[config.mk]
export PLATFORM = asap7
export DESIGN_NAME = reg_writeback
export DESIGN_NICKNAME = d
export VERILOG_FILES = /design/src/rtl/wb_pkg.sv /design/src/rtl/wb_fifo.sv /design/src/rtl/reg_writeback.sv
export SDC_FILE = /design/constraint.sdc
export NUM_CORES = 1
export LEC_CHECK = 0
export BUFFER_PORTS_ARGS = -buffer_cell BUFx2_ASAP7_75t_R
export CORE_MARGIN = 1
export CORE_UTILIZATION = 45
export CORNER = TC
export DETAILED_ROUTE_END_ITERATION = 8
export GPL_TIMING_DRIVEN = 0
export PLACE_DENSITY_LB_ADDON = 0.15
export SLEW_MARGIN = 20
export SYNTH_ARGS = -nofsm -noshare
export SYNTH_HDL_FRONTEND = slang
export SYNTH_SLANG_ARGS = --single-unit
export TNS_END_PERCENT = 1
[constraint.sdc]
# times in ps, capacitances in fF
create_clock -name clk -period 380 [get_ports clk]
set_input_delay 76 -clock clk [delete_from_list [all_inputs] [get_ports clk]]
set_output_delay 76 -clock clk [all_outputs]
set_load 1 [all_outputs]
[src/rtl/wb_pkg.sv]
// Shared definitions for the register-file write-back front end.
// The entry record is sized by the default widths and used by any code that runs at those widths.
package wb_pkg;

  localparam int WB_DEPTH = 4;
  localparam int WB_AW    = 5;
  localparam int WB_DW    = 32;
  localparam int REG_ZERO = 0;

  typedef struct packed {
    logic [WB_AW-1:0] rd;
    logic [WB_DW-1:0] data;
  } wb_entry_t;

endpackage

[src/rtl/wb_fifo.sv]
// Dual-push, single-pop circular buffer of write-back results.
// It exposes per-entry valid/register so the top can build the pending mask.
module wb_fifo
  import wb_pkg::*;
#(
  parameter int DEPTH = WB_DEPTH,
  parameter int AW    = WB_AW,
  parameter int DW    = WB_DW,
  localparam int PW   = $clog2(DEPTH),
  localparam int CW   = $clog2(DEPTH) + 1
) (
  input  logic                      clk,
  input  logic                      rst,
  input  logic                      push0_i,
  input  logic [AW-1:0]             push0_reg_i,
  input  logic [DW-1:0]             push0_data_i,
  input  logic                      push1_i,
  input  logic [AW-1:0]             push1_reg_i,
  input  logic [DW-1:0]             push1_data_i,
  input  logic                      pop_i,
  output logic [CW-1:0]             count_o,
  output logic [AW-1:0]             head_reg_o,
  output logic [DW-1:0]             head_data_o,
  output logic [DEPTH-1:0]          ent_valid_o,
  output logic [DEPTH-1:0][AW-1:0]  ent_reg_o
);

  logic [PW-1:0]             head_q, head_d;
  logic [PW-1:0]             tail_q, tail_d;
  logic [CW-1:0]             count_q, count_d;
  logic [DEPTH-1:0][AW-1:0]  reg_q;
  logic [DEPTH-1:0][DW-1:0]  data_q;
  logic [PW-1:0]             tailNext;
  logic                      popEn;

  // push1 is only ever asserted together with push0, so it lands one slot after the tail.
  always_comb begin
    popEn    = pop_i && (count_q != '0);
    tailNext = tail_q + PW'(1);
    head_d   = popEn ? (head_q + PW'(1)) : head_q;
    tail_d   = tail_q + PW'(push0_i) + PW'(push1_i);
    count_d  = count_q + CW'(push0_i) + CW'(push1_i) - CW'(popEn);
  end

  always_ff @(posedge clk) begin
    if (rst) begin
      head_q  <= '0;
      tail_q  <= '0;
      count_q <= '0;
    end else begin
      head_q  <= head_d;
      tail_q  <= tail_d;
      count_q <= count_d;
    end
  end

  always_ff @(posedge clk) begin
    if (push0_i) begin
      reg_q[tail_q]  <= push0_reg_i;
      data_q[tail_q] <= push0_data_i;
    end
    if (push1_i) begin
      reg_q[tailNext]  <= push1_reg_i;
      data_q[tailNext] <= push1_data_i;
    end
  end

  // An entry is live when its distance from head is below the occupancy.
  always_comb begin
    logic [PW-1:0] offset;
    offset      = '0;
    ent_valid_o = '0;
    for (int i = 0; i < DEPTH; i++) begin
      offset         = PW'(i) - head_q;
      ent_valid_o[i] = ({1'b0, offset} < count_q);
    end
  end

  assign ent_reg_o   = reg_q;
  assign count_o     = count_q;
  assign head_reg_o  = reg_q[head_q];
  assign head_data_o = data_q[head_q];

endmodule

[src/rtl/reg_writeback.sv]
// Write-side front end of the register file: merges MEM and ALU results in order,
// drives the single write port and publishes which registers still have writes in flight.
module reg_writeback
  import wb_pkg::*;
#(
  parameter int DEPTH = WB_DEPTH,
  parameter int AW    = WB_AW,
  parameter int DW    = WB_DW
) (
  input  logic           clk,
  input  logic           rst,
  input  logic           mem_valid,
  input  logic [AW-1:0]  mem_reg,
  input  logic [DW-1:0]  mem_data,
  input  logic           alu_valid,
  input  logic [AW-1:0]  alu_reg,
  input  logic [DW-1:0]  alu_data,
  output logic           in_ready,
  output logic [AW-1:0]  wr_reg,
  output logic [DW-1:0]  wr_data,
  output logic           wr_en,
  output logic [31:0]    pending_mask,
  output logic           overflow
);

  localparam int CW = $clog2(DEPTH) + 1;

  logic [CW-1:0]             count;
  logic [AW-1:0]             headReg;
  logic [DW-1:0]             headData;
  logic [DEPTH-1:0]          entValid;
  logic [DEPTH-1:0][AW-1:0]  entReg;

  logic           memLive, aluLive, memTake, aluTake;
  logic           push0, push1, pop;
  logic [AW-1:0]  push0Reg;
  logic [DW-1:0]  push0Data;

  logic           wrEn_q, wrEn_d;
  logic [AW-1:0]  wrReg_q, wrReg_d;
  logic [DW-1:0]  wrData_q, wrData_d;
  logic           overflow_q, overflow_d;

  // Room for two is required so a dual push can never overrun, regardless of this cycle's pop.
  assign in_ready = (count <= CW'(DEPTH - 2));

  // MEM goes first when both arrive: the load is the older instruction.
  always_comb begin
    memLive   = mem_valid && (mem_reg != AW'(REG_ZERO));
    aluLive   = alu_valid && (alu_reg != AW'(REG_ZERO));
    memTake   = memLive && in_ready;
    aluTake   = aluLive && in_ready;
    push0     = memTake || aluTake;
    push1     = memTake && aluTake;
    push0Reg  = memTake ? mem_reg : alu_reg;
    push0Data = memTake ? mem_data : alu_data;
    pop       = (count != '0);
  end

  wb_fifo #(
    .DEPTH (DEPTH),
    .AW    (AW),
    .DW    (DW)
  ) u_fifo (
    .clk          (clk),
    .rst          (rst),
    .push0_i      (push0),
    .push0_reg_i  (push0Reg),
    .push0_data_i (push0Data),
    .push1_i      (push1),
    .push1_reg_i  (alu_reg),
    .push1_data_i (alu_data),
    .pop_i        (pop),
    .count_o      (count),
    .head_reg_o   (headReg),
    .head_data_o  (headData),
    .ent_valid_o  (entValid),
    .ent_reg_o    (entReg)
  );

  always_comb begin
    wrEn_d     = pop;
    wrReg_d    = pop ? headReg : wrReg_q;
    wrData_d   = pop ? headData : wrData_q;
    overflow_d = overflow_q || ((memLive || aluLive) && !in_ready);
  end

  always_ff @(posedge clk) begin
    if (rst) begin
      wrEn_q     <= 1'b0;
      wrReg_q    <= '0;
      wrData_q   <= '0;
      overflow_q <= 1'b0;
    end else begin
      wrEn_q     <= wrEn_d;
      wrReg_q    <= wrReg_d;
      wrData_q   <= wrData_d;
      overflow_q <= overflow_d;
    end
  end

  // The presented write stays pending until the register file commits it on the next edge.
  always_comb begin
    pending_mask = '0;
    for (int i = 0; i < DEPTH; i++) begin
      if (entValid[i]) pending_mask = pending_mask | (32'(1) << entReg[i]);
    end
    if (wrEn_q) pending_mask = pending_mask | (32'(1) << wrReg_q);
  end

  assign wr_en    = wrEn_q;
  assign wr_reg   = wrReg_q;
  assign wr_data  = wrData_q;
  assign overflow = overflow_q;

endmodule

==> results of run 1 <==
==> layout make-up <==
type | instances | share of cell area
Sequential cell | 194 | 0.2841
Clock buffer | 19 | 0.02130
Timing Repair Buffer | 157 | 0.05995
Clock inverter | 13 | 0.01296
Tap cell | 144 | 0.02108
Inverter | 156 | 0.03477
Buffer | 132 | 0.05380
Multi-Input combinational cell | 924 | 0.5120
==> final timing paths <==
| kind | endpoint | from | depth (start not counted) |
|---|---|---|---|
| worst max register to register | u_fifo.count_o[1] | u_fifo.count_o[2] | 8 |
| worst max-delay path | pending_mask[21] | u_fifo.count_o[1] | 7 |
| worst min register to register | wr_data[24] | wr_data[24] | 2 |
| worst min-delay path | u_fifo.count_o[2] | rst | 2 |
==> cell families after synthesis <==
group                    count (synthesis)  share of synthesized area
AO/OA/AOI/OAI                          423                     0.3150
XOR/XNOR                                 3                   0.002753
adder cells (fa/ha/maj)                  4                   0.003421
buffers and inverters                  288                    0.09753
flip-flops                             194                     0.3237
AND/OR/NAND/NOR                        494                     0.2576
==> per-layer routing <==
metal,global-route usage,vias to the layer above,part of all wire
M6,0,0,0.00088
M1,-,5559,-
M4,0.03072,163,0.13
M7,0,-,0
M3,0.2928,1387,0.49
M2,0.3339,8469,0.36
M5,0.02429,4,0.021
==> what timing repair did <==
| item | CTS | global route |
|---|---|---|
| gates resized for setup | 43 | 21 |
| endpoints found under the setup margin | 34 | 57 |
| pin swaps | 22 | 19 |
| setup buffers | 7 | 2 |
==> report_power, final <==
| group | switching, mW | internal [mW] | total, mW |
|---|---|---|---|
| Combinational | 1.23 | 1.10 | 2.33 |
| Clock | 0.269 | 0.263 | 0.532 |
| Sequential | 0.209 | 1.16 | 1.37 |
| Total | 1.71 | 2.52 | 4.23 |
==> worst max-delay path, stage by stage, from the launching register on <==
cell      delay, ps
DFFHQNx1         66
BUFx6f           28
OA221x2          32
NOR3x2           31
AND3x4           38
AO32x1           29
OR3x1            32
BUFx3            22
==> through the flow <==
stage                     power, mW  hold slack [ps]  instances
after global routing          4.343           0.4670       1739
after detailed placement      3.630            64.98       1698
after global placement        3.617            65.26       1698
after CTS                     4.191            3.600       1737
final                         4.234            3.819       1739
after floorplan               3.187            63.64       1406
==> layout by cell type, fill, tap and decap left out, types with 3 or more instances in the layout <==
master	synthesis	final
AND3x4	0	3
AO222x2	30	30
BUFx10	0	16
OA22x2	57	57
OR3x1	49	49
OR4x1	25	25
OR2x2	28	28
AND4x1	41	41
AO32x1	54	54
AOI22x1	58	58
AOI211x1	4	4
AND5x1	13	13
BUFx3	11	46
AO221x1	29	29
AND2x2	52	49
INVx1	154	151
AOI21x1	29	29
BUFx6f	2	9
AO31x2	6	6
AO22x1	7	6
INVx2	2	4
NOR2x1	17	17
INVx6	0	4
AND3x1	140	135
OA21x2	28	28
OA211x2	78	78
NAND2x1	121	121
BUFx4f	6	6
AO21x1	36	35
BUFx2	113	228
AND2x4	1	4
DFFHQNx1	194	193
XNOR2x2	3	3
MAJx2	3	3
==> flow_metrics.env, run 1 <==
export IMPL_ys_ff_latch=194
export IMPL_regArea_um2=56.59
export IMPL_die_height_um=21.71
export IMPL_clk_latency_ps=91
export IMPL_syn_area_um2=174.8
export IMPL_fp_dieW_um=21.71
export IMPL_finalSetupViolCount=34
export IMPL_run_status="complete, but fails checks"
export IMPL_place_gp_congestion=0.6211
export IMPL_place_hpwl_mm=4.140
export IMPL_synth_largest_area_cell="DFFHQNx1"
export IMPL_placed_cell_area_um2=189.7
export IMPL_irDropWorstVdd_mv=6.237
export IMPL_drc_errors=0
export IMPL_synthCells=1406
export IMPL_synth_top_area_frac=0.3237
export IMPL_wl_m2_mm=2.067
export IMPL_hold_path_class="input port to register"
export IMPL_async_flop_share=0
export IMPL_clk_pin_slew_ps=19
export IMPL_fin_crit_ps=445.6
export IMPL_fp_row_count=72
export IMPL_final_util=0.5213
export IMPL_yosysMostFrequentCell="DFFHQNx1"
export IMPL_area_growth_pct=13.97
export IMPL_ant_nets=0
export IMPL_cts_buffers=17
export IMPL_yosys_warnings=1
export IMPL_tightestPinTransition_ps=87.29
export IMPL_fmax_mhz=2244
export IMPL_die_area_um2=471.2
export IMPL_arrival_ps=370
export IMPL_wl_m3_mm=2.798
export IMPL_multi_input_area_um2=102.0
export IMPL_cp_start_kind="register"
export IMPL_start_util=0.4573
export IMPL_synth_area_per_cell_um2=0.1243
export IMPL_cts_root_buffer="BUFx4"
export IMPL_worst_r2r_setup_slack_ps=-6
export IMPL_slew_headroom=0.7272
export IMPL_dr_pass1_iters=4
export IMPL_clockBufferDepth=2
export IMPL_cp_end_kind="output port"
export IMPL_drive_gt1_frac=0.3944
export IMPL_wl_m4_um=715
export IMPL_p_per_area_nw_per_um2=21260
export IMPL_timing_worst_setup_path_type="register to output port"
export IMPL_largest_reg_flops=128
export IMPL_htreeDepth=4
export IMPL_grt_overflow_total=0
export IMPL_grt_pass1_vias=13488
export IMPL_timing_final_crit_share=1.173
export IMPL_slew_viol_final=0
export IMPL_hold_buffers=0
export IMPL_cts_tree="done"
export IMPL_grt_max_degree=20
export IMPL_drt_iter0_drc=477
export IMPL_critPathMaxFanout=8
export IMPL_fillCellCount=2144
export IMPL_grt_pass1_wl_mm=8.170
export IMPL_totalWireLength_mm=5.707
export IMPL_vias_per_cell=8.960
export IMPL_num_vias=15582
export IMPL_grt_util_all_layers=0.1410
export IMPL_p_leak_nw=172.6
export IMPL_syn_nets=1485
export IMPL_synthTopCellsByCount="194 x DFFHQNx1, 154 x INVx1, 140 x AND3x1"
export IMPL_hold_violations=0
export IMPL_coreArea_um2=382.1
export IMPL_diodes=0
export IMPL_rsz0062_at_grt="true"
export IMPL_synth_top_cells_by_area="DFFHQNx1 32%, AND3x1 7.0%, NAND2x1 6.1%"
export IMPL_ios=150
export IMPL_place_ws_ps=-23.97
export IMPL_stdcell_area_um2=199.2
export IMPL_portBuffers=148
export IMPL_avgRoutedWirePerCell_um=3.282
export IMPL_top_register="u_fifo.data_q"
export IMPL_violations="setup timing"
export IMPL_clock_skew_ps=8.411
export IMPL_synth_cell_types=41
export IMPL_cts_sinks=194
export IMPL_critPathRequiredTime_ps=304
export IMPL_seq_area_frac_synth=0.3237
export IMPL_ys_flop_type="DFFHQNx1"
export IMPL_cap_viol_max_count=0
export IMPL_setup_tns_ps=-1813
export IMPL_layout_nets=1661
export IMPL_postLayoutSetupSlackWorst_ps=-65.61
(Power assumes the default switching activity.)
==> inputs of run 2 (changes only) <==
Settings changed: ABC_AREA set to 1, CORE_MARGIN 1 to 1.2.
==> run 2 against run 1 <==
The run still ends with setup timing unresolved. Via count up 15%. Combinational power up 41%. First-iteration DRC count down 44%. Critical path type unchanged. Largest cell class unchanged. Highest routed layer is now M5.
==> flow_metrics.env, run 2 <==
export IMPL_run_status="complete, but fails checks"
export IMPL_violations="setup timing"
export IMPL_worst_r2r_setup_slack_ps=10
export IMPL_fp_row_count=83
export IMPL_ys_ff_latch=194
export IMPL_cp_start_kind="register"
export IMPL_regArea_um2=56.59
export IMPL_clockBufferDepth=2
export IMPL_multi_input_area_um2=148.3
export IMPL_arrival_ps=371
export IMPL_rsz0062_at_grt="true"
export IMPL_r2r_end="u_fifo.data_q[115]"
export IMPL_fin_crit_ps=447.1
export IMPL_final_cell_mix="316 x INVx1, 266 x NOR2x1, 237 x BUFx2"
export IMPL_timing_rr_start="u_fifo.count_o[1]"
export IMPL_critPathMaxFanout=4
export IMPL_fillCellCount=2787
export IMPL_place_gp_congestion=0.6237
export IMPL_die_height_um=25.06
export IMPL_path_cells="BUFx6f > NOR2x2 > OR3x1 > AOI21x1 > BUFx6f > NOR2x2 > BUFx6f > AND2x2 > NOR2x1 > NAND2x1 > BUFx3"
export IMPL_grt_util_all_layers=0.1224
export IMPL_synth_area_per_cell_um2=0.1156
export IMPL_max_stage_delay_ps=58
export IMPL_cpMaxStageDelayCell="DFFHQNx1"
export IMPL_diodes=0
export IMPL_syn_area_um2=231.0
export IMPL_r2r_cells=9
export IMPL_drt_iter0_drc=268
export IMPL_dr_pass1_iters=4
export IMPL_coreArea_um2=505.8
export IMPL_critPathRequiredTime_ps=304
export IMPL_p_per_area_nw_per_um2=20130
export IMPL_grt_pass1_wl_mm=9.331
export IMPL_vias_per_cell=7.547
export IMPL_cts_root_buffer="BUFx8"
export IMPL_slew_headroom=0.5403
export IMPL_grt_pass1_vias=16289
export IMPL_postLayoutSetupSlackWorst_ps=-67.08
export IMPL_htreeDepth=4
export IMPL_seq_area_frac_synth=0.2448
export IMPL_stdcell_area_um2=258.5
export IMPL_async_flop_share=0
export IMPL_drive_gt1_frac=0.2507
export IMPL_cap_viol_max_count=0
export IMPL_placed_cell_area_um2=246.8
export IMPL_start_util=0.4568
export IMPL_fmax_mhz=2237
export IMPL_yosys_warnings=1
export IMPL_synth_cell_types=34
export IMPL_timing_final_crit_share=1.177
export IMPL_place_hpwl_mm=4.840
export IMPL_clock_skew_ps=18.10
export IMPL_syn_nets=2078
export IMPL_layout_commonest_cell="INVx1"
export IMPL_die_area_um2=628.0
export IMPL_final_util=0.5110
export IMPL_clk_pin_slew_ps=16
export IMPL_hold_path_class="input port to register"
export IMPL_yosysMostFrequentCell="INVx1"
export IMPL_cts_sinks=194
export IMPL_synth_top_area_frac=0.2448
export IMPL_cts_buffers=17
export IMPL_top_register="u_fifo.data_q"
export IMPL_area_growth_pct=11.88
export IMPL_hold_end="u_fifo.ent_reg_o[9]"
export IMPL_synth_top_cells_by_area="DFFHQNx1 24%, NOR2x1 10%, NAND3x1 8.1%"
export IMPL_ios=150
export IMPL_layout_nets=2268
export IMPL_worst_path_most_repeated_cell="BUFx6f"
export IMPL_min_from="alu_reg[4]"
export IMPL_irDropWorstVdd_mv=7.474
export IMPL_fp_dieW_um=25.06
export IMPL_ant_nets=0
export IMPL_finalSetupViolCount=32
export IMPL_cts_tree="done"
export IMPL_largest_reg_flops=128
export IMPL_cp_end_kind="output port"
export IMPL_synthTopCellsByCount="318 x INVx1, 274 x NOR2x1, 202 x NAND2x1"
export IMPL_ys_flop_type="DFFHQNx1"
export IMPL_hold_buffers=0
export IMPL_num_vias=17871
export IMPL_grt_overflow_total=0
export IMPL_p_leak_nw=213.7
export IMPL_portBuffers=149
export IMPL_grt_max_degree=17
export IMPL_totalWireLength_mm=6.359
export IMPL_clk_latency_ps=92
export IMPL_avgRoutedWirePerCell_um=2.685
export IMPL_cp_top_family="simple AND/OR/NAND/NOR gates"
export IMPL_hold_violations=0
export IMPL_timing_worst_setup_path_type="register to output port"
export IMPL_drc_errors=0
export IMPL_min_delay_path_depth=3
export IMPL_tightestPinTransition_ps=147.1
export IMPL_synth_largest_area_cell="DFFHQNx1"
export IMPL_slew_viol_final=0
export IMPL_synthCells=1999
export IMPL_total_power_mw=5.203
export IMPL_crit_buf_inv=4
==> run 2: cell count changes after synthesis, sizes merged, moves of 114 or more <==
| cell | previous run | this run |
|---|---|---|
| OA21 | 28 | 155 |
| AND3 | 140 | 19 |
| OAI21 | 2 | 122 |
| INV | 156 | 324 |
| NOR2 | 17 | 275 |
| NOR3 | 2 | 116 |
| NAND3 | 1 | 117 |
==> run 2: logic make-up after synthesis <==
| family | synth area share |
|---|---|
| simple gates | 0.3932 |
| fa+ha+maj | 0.0008834 |
| compound gates | 0.2424 |
| xor+xnor | 0.001388 |
| buf+inv | 0.1173 |
| flops | 0.2448 |
==> run 2: worst reg2reg max path, delay by kind of cell, from the launching register on <==
kind	cells	stage delay (ps)
and+or+nand+nor	2	92
buffers and inverters	4	120
AOI/OAI and AO/OA	3	72
DFF	1	58
==> run 2: repair_timing <==
item | 4_1_cts | 5_1_grt
cloned | 1 | 2
setup buffers | 15 | 5
endpoints found under the hold margin | 0 | 0
setup endpoints to repair | 33 | 33
pin swaps | 19 | 14
resized for setup | 47 | 25
==> run 2: where the power goes <==
group	switching (mW)	leakage (nW)	internal, mW
clock network	0.265	11.3	0.378
logic	2.06	158	1.23
registers	0.123	44.4	1.15
==> run 2: layout make-up <==
class | instances | area share
clock buffers | 24 | 0.02561
well taps | 166 | 0.01873
multi-input cells | 1328 | 0.5735
plain buffers | 152 | 0.05206
repair buffers | 171 | 0.05251
inverters | 324 | 0.05550
flip-flops and latches | 194 | 0.2189
clock inverters | 8 | 0.002933
repair inverters | 1 | 0.0002256
==> run 2: metrics by stage <==
| step | TNS, ps | setup WS (ps) | hold slack (ps) | cells |
|---|---|---|---|---|
| 2_1_floorplan | 0 | 14.11 | 60.65 | 1999 |
| 3_3_place_gp | -1550 | -59.69 | 61.39 | 2314 |
| 3_5_place_dp | -1655 | -63.29 | 62.09 | 2314 |
| 4_1_cts | -2037 | -74.45 | 26.43 | 2361 |
| 5_1_grt | -2356 | -79.14 | 28.12 | 2368 |
| 6_report | -1953 | -67.08 | 31.97 | 2368 |
==> run 2: metal layers <==
layer | routed length [µm] | vias to the layer above | GRT usage
M1 | - | 6875 | -
M2 | 2477 | 9797 | 0.2866
M3 | 3150 | 1066 | 0.2529
M4 | 575 | 133 | 0.02534
M5 | 156 | 0 | 0.02820
M6 | 0 | 0 | 0
M7 | 0 | - | 0
==> run 2: worst max path at each step <==
stage                     slack (ps)                to  depth (start not counted)              start
final                            -67   pending_mask[2]                         11  u_fifo.count_o[1]
after global routing             -79   pending_mask[9]                         11  u_fifo.count_o[1]
after CTS                        -74  pending_mask[20]                         11   u_fifo.head_q[1]
after detailed placement         -63  pending_mask[14]                          9   u_fifo.head_q[1]
after global placement           -60  pending_mask[14]                          9   u_fifo.head_q[1]
after floorplan                   14  pending_mask[14]                          8   u_fifo.head_q[1]
